## src/rtl/unidade_controle.sv

```systemverilog
// Multicycle MIPS main control FSM: fetch/decode/execute/memory/write-back sequencing,
// datapath selects, write enables and an illegal-opcode pulse. Optional addi support
// is compiled in with the macro UNIDADE_CONTROLE_ADDI_EN.
module unidade_controle (
  input  logic       clk,
  input  logic       reset,
  input  logic [0:5] opcode,
  input  logic       zero,
  output logic [0:1] OpALU,
  output logic       ALUSrcA,
  output logic [1:0] ALUSrcB,
  output logic [1:0] PCSrc,
  output logic       IorD,
  output logic       IRWrite,
  output logic       MemWrite,
  output logic       RegWrite,
  output logic       RegDst,
  output logic       MemtoReg,
  output logic       pc_en,
  output logic       erro_opcode,
  output logic [3:0] estado
);

  typedef enum logic [3:0] {
    S_FETCH    = 4'd0,
    S_DECODE   = 4'd1,
    S_MEMADR   = 4'd2,
    S_MEMREAD  = 4'd3,
    S_MEMWB    = 4'd4,
    S_MEMWRITE = 4'd5,
    S_EXECUTE  = 4'd6,
    S_ALUWB    = 4'd7,
    S_BRANCH   = 4'd8,
`ifdef UNIDADE_CONTROLE_ADDI_EN
    S_ADDIEXEC = 4'd9,
    S_ADDIWB   = 4'd10,
`endif
    S_JUMP     = 4'd11
  } state_t;

  localparam logic [5:0] OP_RTYPE = 6'b000000;
  localparam logic [5:0] OP_LW    = 6'b100011;
  localparam logic [5:0] OP_SW    = 6'b101011;
  localparam logic [5:0] OP_BEQ   = 6'b000100;
  localparam logic [5:0] OP_J     = 6'b000010;
`ifdef UNIDADE_CONTROLE_ADDI_EN
  localparam logic [5:0] OP_ADDI  = 6'b001000;
`endif

  state_t     state_q;
  state_t     state_d;
  logic [5:0] op;

  // opcode port is declared [0:5] with bit 0 as MSB; packing keeps numeric value.
  assign op = opcode;

  always_ff @(posedge clk) begin
    if (reset) begin
      state_q <= S_FETCH;
    end else begin
      state_q <= state_d;
    end
  end

  always_comb begin
    state_d = S_FETCH;
    case (state_q)
      S_FETCH: state_d = S_DECODE;
      S_DECODE: begin
        case (op)
          OP_RTYPE:      state_d = S_EXECUTE;
          OP_LW, OP_SW:  state_d = S_MEMADR;
          OP_BEQ:        state_d = S_BRANCH;
          OP_J:          state_d = S_JUMP;
`ifdef UNIDADE_CONTROLE_ADDI_EN
          OP_ADDI:       state_d = S_ADDIEXEC;
`endif
          default:       state_d = S_FETCH;
        endcase
      end
      S_MEMADR:   state_d = (op == OP_LW) ? S_MEMREAD : S_MEMWRITE;
      S_MEMREAD:  state_d = S_MEMWB;
      S_EXECUTE:  state_d = S_ALUWB;
`ifdef UNIDADE_CONTROLE_ADDI_EN
      S_ADDIEXEC: state_d = S_ADDIWB;
`endif
      default:    state_d = S_FETCH;
    endcase
  end

  logic       pc_write;
  logic       branch;
  logic       op_legal;

  always_comb begin
    op_legal = 1'b0;
    case (op)
      OP_RTYPE, OP_LW, OP_SW, OP_BEQ, OP_J: op_legal = 1'b1;
`ifdef UNIDADE_CONTROLE_ADDI_EN
      OP_ADDI:                              op_legal = 1'b1;
`endif
      default:                              op_legal = 1'b0;
    endcase
  end

  always_comb begin
    OpALU       = 2'b00;
    ALUSrcA     = 1'b0;
    ALUSrcB     = 2'b00;
    PCSrc       = 2'b00;
    IorD        = 1'b0;
    IRWrite     = 1'b0;
    MemWrite    = 1'b0;
    RegWrite    = 1'b0;
    RegDst      = 1'b0;
    MemtoReg    = 1'b0;
    pc_write    = 1'b0;
    branch      = 1'b0;
    erro_opcode = 1'b0;
    estado      = state_q;
    case (state_q)
      S_FETCH: begin
        IRWrite  = 1'b1;
        pc_write = 1'b1;
        ALUSrcB  = 2'b01;
      end
      S_DECODE: begin
        ALUSrcB     = 2'b11;
        erro_opcode = ~op_legal;
      end
      S_MEMADR: begin
        ALUSrcA = 1'b1;
        ALUSrcB = 2'b10;
      end
      S_MEMREAD:  IorD = 1'b1;
      S_MEMWB: begin
        RegWrite = 1'b1;
        MemtoReg = 1'b1;
      end
      S_MEMWRITE: begin
        IorD     = 1'b1;
        MemWrite = 1'b1;
      end
      S_EXECUTE: begin
        ALUSrcA = 1'b1;
        OpALU   = 2'b10;
      end
      S_ALUWB: begin
        RegWrite = 1'b1;
        RegDst   = 1'b1;
      end
      S_BRANCH: begin
        ALUSrcA = 1'b1;
        OpALU   = 2'b01;
        PCSrc   = 2'b01;
        branch  = 1'b1;
      end
`ifdef UNIDADE_CONTROLE_ADDI_EN
      S_ADDIEXEC: begin
        ALUSrcA = 1'b1;
        ALUSrcB = 2'b10;
      end
      S_ADDIWB:   RegWrite = 1'b1;
`endif
      S_JUMP: begin
        PCSrc    = 2'b10;
        pc_write = 1'b1;
      end
      default: ;
    endcase

    // Reset silences everything combinationally so an aborted instruction writes nothing.
    if (reset) begin
      OpALU       = 2'b00;
      ALUSrcA     = 1'b0;
      ALUSrcB     = 2'b00;
      PCSrc       = 2'b00;
      IorD        = 1'b0;
      IRWrite     = 1'b0;
      MemWrite    = 1'b0;
      RegWrite    = 1'b0;
      RegDst      = 1'b0;
      MemtoReg    = 1'b0;
      pc_write    = 1'b0;
      branch      = 1'b0;
      erro_opcode = 1'b0;
      estado      = 4'd0;
    end
  end

  assign pc_en = pc_write | (branch & zero);

endmodule

```

## config.mk

```make
export PLATFORM = asap7
export DESIGN_NAME = unidade_controle
export DESIGN_NICKNAME = d
export VERILOG_FILES = /design/src/rtl/unidade_controle.sv
export SDC_FILE = /design/constraint.sdc
export NUM_CORES = 1
export LEC_CHECK = 0
export BUFFER_PORTS_ARGS = -buffer_cell BUFx2_ASAP7_75t_R
export CAP_MARGIN = 30
export CORE_UTILIZATION = 47
export CORNER = TC
export DETAILED_ROUTE_END_ITERATION = 8
export PLACE_DENSITY_LB_ADDON = 0.25
export SLEW_MARGIN = 5
export SYNTH_ARGS = -nofsm -noshare
export SYNTH_HDL_FRONTEND = slang
export SYNTH_SLANG_ARGS = --single-unit
```

## constraint.sdc

```tcl
# times in ps, capacitances in fF
create_clock -name clk -period 275 [get_ports clk]
set_clock_uncertainty 20 [all_clocks]
set_input_delay 41.25 -clock clk [delete_from_list [all_inputs] [get_ports clk]]
set_output_delay 41.25 -clock clk [all_outputs]
set_load 1 [all_outputs]
```

==> flow_summary.toml, run 1 <==
[logic_synthesis]
synthesis.instances = 68
synth_fp_nets = 77
netlist_top_cells_area = "DFFHQNx1, AND3x1, AO21x1"
synthAdderAreaFrac_pct = 0
yosysUniqueCellTypes = 27
synthFlopType = "DFFHQNx1"
synth_top_cell_by_area = "DFFHQNx1"
synth_top_area_share_pct = 15.07
syn_area_um2 = 7.742
avgSynthCellArea_um2 = 0.1139
ys_seq_area_share_pct = 15.07
synth-compound-area-share_pct = 15.82
synth_xor_area_share_pct = 4.143
ys_ff_latch = 4
ys_warn_count = 1
synth_simple_gate_area_share_pct = 46.70
synth_comb_area_leader = "simple AND/OR/NAND/NOR gates"
synthArstFlopShare_pct = 0

[detailed_routing]
viasPerCell = 5.610
drt_iter0_drc = 33
vias = 763
routedWlPerCell_um = 1.338
ant_nets = 0
wl_um = 182
firstDrtPassIters = 2
drcViolationCount = 0

[sta]
setup_ws_ps = -10.12
fin_tns_setup_ps = -12.80
finalCriticalPeriod_ps = 285.1
finalCritPeriodShare_pct = 103.7
tightest_slew_ps = 56.73
setup_viol = 4
rsz0062_at_grt = "yes"
slew_viol_final = 0
hold_viol = 0
relSlewSlack_pct = 82.27
timing.fmax_mhz = 3507

[clock_network]
cts_buffers = 3
htreeDepth = 1
root_buffer = "BUFx2"
clk_latency_ps = 34
ctsHoldBuffers = 0
cts_tree = "built"
cts_num_sinks = 4
clockBufferDepth = 2
clk_pin_slew_ps = 10

[cells_and_area]
largest_reg_flops = 4
drive_above_1_share_pct = 59.26
diodes = 0
regMostFlops = "state_q"
final_area_um2 = 11.31
nNetsFinal = 119
areaGrowthSynthToFinish_pct = 46.14
reg_top3 = "state_q (4)"

[worst_setup_path]
crit_type = "reg -> out"
crit_path_end_kind = "output pin"
cp.arrival_ps = 224
cp_top_family = "flip-flops"
path_cells = "NOR2x2, BUFx3, AND3x1, AO21x1, OR2x2, BUFx3"
cpMostUsedCell = "BUFx3"
path_buf_inv = 2
cp-start-kind = "flop"
critPathMaxStageDelay_ps = 76
crit_path_max_fanout = 6
critPathRequiredTime_ps = 214
reg2reg_slack_ps = 43
cp_slowest_cell = "DFFHQNx2"

[min_path]
hold_path.class = "in -> reg"

[power_and_ir_drop]
power.share.switching_pct = 28.81
power_frac_seq_pct = 34.0
leakage_nw = 12.37
worst_ir_drop_vdd_uv = 1960
comb_power_share_pct = 35.2
power_mw = 0.05618
clock_power_share_pct = 30.8
switchingPower_mw = 0.01619
p_int_mw = 0.03998
power_density_nw_per_um2 = 4966

[die]
die-height_um = 6.058
core_area_um2 = 15.10
die_x_um = 6.058
initial_core_util_pct = 51.25
row_count = 14
ios = 28
dieArea_um2 = 36.70

[placed_design]
gp_congestion = 0.5027
post-place-ws_ps = 14.86
place_area_um2 = 10.21
io_buffers = 27
dp_hpwl_um = 153.1

[global_route]
gr-total-overflow = 0
grt_first_pass_wirelength_um = 308
grt_max_degree = 7
first_global_vias = 767
grt_use_total_pct = 6.545

[outcome]
status = "finished, violations left"
violations = "negative setup slack"

[run]
drv_cap = 0
==> kinds of logic after synthesis <==
logic type	count (synthesis)
AO/OA/AOI/OAI	12
XOR/XNOR	2
buffers and inverters	14
flip-flops	4
AND/OR/NAND/NOR	36
==> synth_stat cells (all sizes together) (2+ instances only) <==
| master | number |
|---|---|
| BUF | 7 |
| NOR2 | 7 |
| OR5 | 2 |
| DFFHQN | 4 |
| OR3 | 4 |
| AND3 | 6 |
| AOI21 | 3 |
| INV | 7 |
| NAND2 | 5 |
| OA211 | 2 |
| AO21 | 6 |
| OR2 | 3 |
| AND4 | 5 |
==> through the flow <==
| stage | util [%] | hold WS (ps) | std cells |
|---|---|---|---|
| floorplan | - | 37.04 | 68 |
| global placement | 67.57 | 61.91 | 125 |
| detailed placement | 67.57 | 62.21 | 125 |
| CTS | 73.94 | 26.10 | 135 |
| global route | 74.90 | 27.40 | 136 |
| finish | 74.90 | 25.94 | 136 |
==> repair_timing <==
| item | in CTS | in global routing |
|---|---|---|
| pin swaps | 4 | 2 |
| resized for setup | 5 | 4 |
| setup buffers | 7 | 1 |
| endpoints found under the setup margin | 5 | 9 |
==> tightest hold or removal path: cells and delay by family <==
| family | cells | cell delay [ps] |
|---|---|---|
| AND/OR/NAND/NOR | 1 | 22 |
| buffers and inverters | 1 | 18 |
| AO/OA/AOI/OAI | 1 | 9 |
==> cell usage in the layout (no fill, tap or decap), drive strengths merged <==
cell type / n
NAND3: 1
OR4: 1
AND3: 6
AOI21: 3
NOR2: 7
NAND2: 5
AND4: 5
AO21: 6
OA211: 2
XOR2: 1
OAI21: 1
OR2: 3
OR5: 2
XNOR2: 1
NOR3: 1
DFFHQN: 4
OR3: 4
AND2: 1
BUF: 47
INV: 7
==> area by class of cell <==
class	count	area, um2
flip-flops and latches	4	1.210
fillers	86	3.791
repair buffers	44	3.601
inverters	7	0.3062
multi-input cells	50	5.161
well taps	28	0.8165
clock buffers	3	0.2187
==> worst paths after layout <==
kind              start    endpoint  cells past startpoint
max          state_q[3]       pc_en                      6
min           opcode[4]  state_q[2]                      3
max reg2reg  state_q[3]  state_q[1]                      6
min reg2reg  state_q[2]  state_q[1]                      3
==> metal layers <==
| metal | global-route usage [%] | vias to the layer above | wire, um |
|---|---|---|---|
| M1 | - | 314 | - |
| M5 | 2.822 | 0 | 6 |
| M6 | 0 | 0 | 0 |
| M4 | 2.864 | 8 | 22 |
| M2 | 11.12 | 397 | 58 |
| M3 | 14.90 | 44 | 95 |
| M7 | 0 | - | 0 |
==> power groups by stage <==
stage | clock (mW) | sequential, mW | combinational (mW)
2_1_floorplan | 0 | 0.0189 | 0.0120
3_3_place_gp | 0 | 0.0195 | 0.0170
3_5_place_dp | 0 | 0.0195 | 0.0172
5_1_grt | 0.0185 | 0.0192 | 0.0206
6_report | 0.0173 | 0.0191 | 0.0198
4_1_cts | 0.0174 | 0.0191 | 0.0196
No activity file was read; power rests on OpenSTA's default activity.
==> run 2, diff against run 1 <==
--- a/config.mk
+++ b/config.mk
@@ -10,7 +10,9 @@
 export CORE_UTILIZATION = 47
 export CORNER = TC
 export DETAILED_ROUTE_END_ITERATION = 8
+export HOLD_SLACK_MARGIN = 12.0
 export PLACE_DENSITY_LB_ADDON = 0.25
+export SETUP_SLACK_MARGIN = 10.0
 export SLEW_MARGIN = 5
 export SYNTH_ARGS = -nofsm -noshare
 export SYNTH_HDL_FRONTEND = slang
==> run 2 against run 1 <==
Compared with the run above:
- the run still ends with negative setup slack unresolved
- largest power group unchanged
- critical path depth unchanged
- sequential cell count unchanged
- non-clock buffer count increased by 2
- highest routed layer unchanged
==> flow_summary.toml, run 2 (synthesized netlist as in run 1, its figures left out) <==
[detailed_routing]
wl_m3_um = 94
routedWlPerCell_um = 1.326
viasPerCell = 5.609
ant_nets = 0
wl_um = 183
vias = 774
firstDrtPassIters = 2
wl_m4_um = 20
drcViolationCount = 0
drt_iter0_drc = 21
route.layer.m2.wl_um = 60

[sta]
tightest_slew_ps = 56.90
setup_ws_ps = -10.16
holdWs_ps = 25.92
timing.fmax_mhz = 3507
finalCritPeriodShare_pct = 103.7
hold_viol = 0
relSlewSlack_pct = 82.22
slew_viol_final = 0
rsz0062_at_grt = "yes"
finalCriticalPeriod_ps = 285.2
setup_viol = 4

[cells_and_area]
layout_commonest_cell = "BUFx3"
areaGrowthSynthToFinish_pct = 52.35
seq_area_um2 = 1.210
regMostFlops = "state_q"
drive_above_1_share_pct = 60.00
nNetsFinal = 121
final_cell_mix = "BUFx3, BUFx2, INVx1"
multi_input_area_um2 = 5.161
largest_reg_flops = 4
reg_top3 = "state_q (4)"
n_fill_cell = 80
fin_cells = 138
diodes = 0
final_area_um2 = 11.80

[placed_design]
io_buffers = 27
placed_cells = 125
dp_hpwl_um = 153.1
place_area_um2 = 10.21
gp_congestion = 0.5027

[power_and_ir_drop]
power.share.switching_pct = 28.69
comb_power_share_pct = 35.6
switchingPower_mw = 0.01622
p_int_mw = 0.04029
leakage_nw = 13.87
worst_ir_drop_vdd_uv = 1962
power_frac_seq_pct = 33.8
power_density_nw_per_um2 = 4792
clock_power_share_pct = 30.6
power_mw = 0.05652

[clock_network]
clk_pin_slew_ps = 10
clockBufferDepth = 2
cts_num_sinks = 4
cts_tree = "built"
cts_buffers = 3
clk_latency_ps = 34
htreeDepth = 1
root_buffer = "BUFx2"
ctsHoldBuffers = 0

[die]
core_area_um2 = 15.10
die_x_um = 6.058
initial_core_util_pct = 51.25
dieArea_um2 = 36.70
ios = 28
row_count = 14
die-height_um = 6.058

[worst_setup_path]
crit_path_max_fanout = 6
cp_slowest_cell = "DFFHQNx2"
worstReg2RegEnd = "state_q[1]"
critPathRequiredTime_ps = 214
reg2regPathDepth = 6
cp.arrival_ps = 224
reg2reg_slack_ps = 42
cp-start-kind = "flop"
r2r_start = "state_q[3]"
crit_path_end_kind = "output pin"
critPathMaxStageDelay_ps = 76
cp-endpoint = "pc_en"
path_cells = "NOR2x2, BUFx3, AND3x1, AO21x1, OR2x2, BUFx3"
startpoint = "state_q[3]"
cpMostUsedCell = "BUFx3"
crit_type = "reg -> out"

[outcome]
status = "finished, violations left"
violations = "negative setup slack"

[global_route]
grt_max_degree = 7
first_global_vias = 766
gr-total-overflow = 0
grt_first_pass_wirelength_um = 308
grt_use_total_pct = 6.566

[run]
drv_cap = 0

[min_path]
hold_path.class = "in -> reg"
-- run 2: cell types whose count changed in the layout (fill, tap and decap cells not counted) --
cell / previous run / this run
BUFx2: 24 / 19
BUFx6f: 1 / 5
BUFx3: 22 / 25
-- run 2: timing repair --
| item | 4_1_cts | 5_1_grt |
|---|---|---|
| resized for setup | 13 | 5 |
| setup buffers | 8 | 2 |
| pin swaps | 7 | 5 |
| setup endpoints to repair | 11 | 12 |
-- run 2: layout make-up --
class                   count  area share, %
multi-input cells          50          43.76
clock buffers               3          1.854
flip-flops and latches      4          10.26
repair buffers             46          34.61
well taps                  28          6.922
inverters                   7          2.596
-- run 2: stage by stage --
stage | worst slack, ps | TNS [ps] | util [%]
after floorplan | 41.67 | 0 | -
after global placement | 18.68 | 0 | 67.57
after detailed placement | 14.86 | 0 | 67.57
after CTS | -9.142 | -11.79 | 75.29
after global routing | -18.91 | -46.01 | 78.09
final | -10.16 | -13.41 | 78.09
-- run 2: power groups by stage --
stage	sequential (mW)	combinational, mW	clock (mW)
global placement	0.0195	0.0170	0
global route	0.0191	0.0210	0.0185
finish	0.0191	0.0201	0.0173
CTS	0.0191	0.0197	0.0174
detailed placement	0.0195	0.0172	0
floorplan	0.0189	0.0120	0
-- run 2: layer usage --
metal / up-vias / share of wire [%] / global-route usage [%]
M7: - / 0 / 0
M6: 0 / 0 / 0
M5: 0 / 4.4 / 3.190
M4: 8 / 11 / 2.745
M3: 44 / 51 / 14.99
M2: 404 / 33 / 10.91
M1: 318 / - / -
-- run 2: how the worst min path moves through the flow --
stage,startpoint,endpoint,cells past startpoint
floorplan,opcode[4],state_q[2],2
global placement,opcode[4],state_q[2],3
detailed placement,opcode[4],state_q[2],3
CTS,opcode[4],state_q[2],3
global route,opcode[4],state_q[2],3
finish,opcode[4],state_q[2],3
-- run 2: critical path, delay by kind of cell, from the launching register on --
family	cells	cell delay, ps
AOI/OAI and AO/OA	1	17
buffers and inverters	2	36
DFF	1	76
and+or+nand+nor	3	61
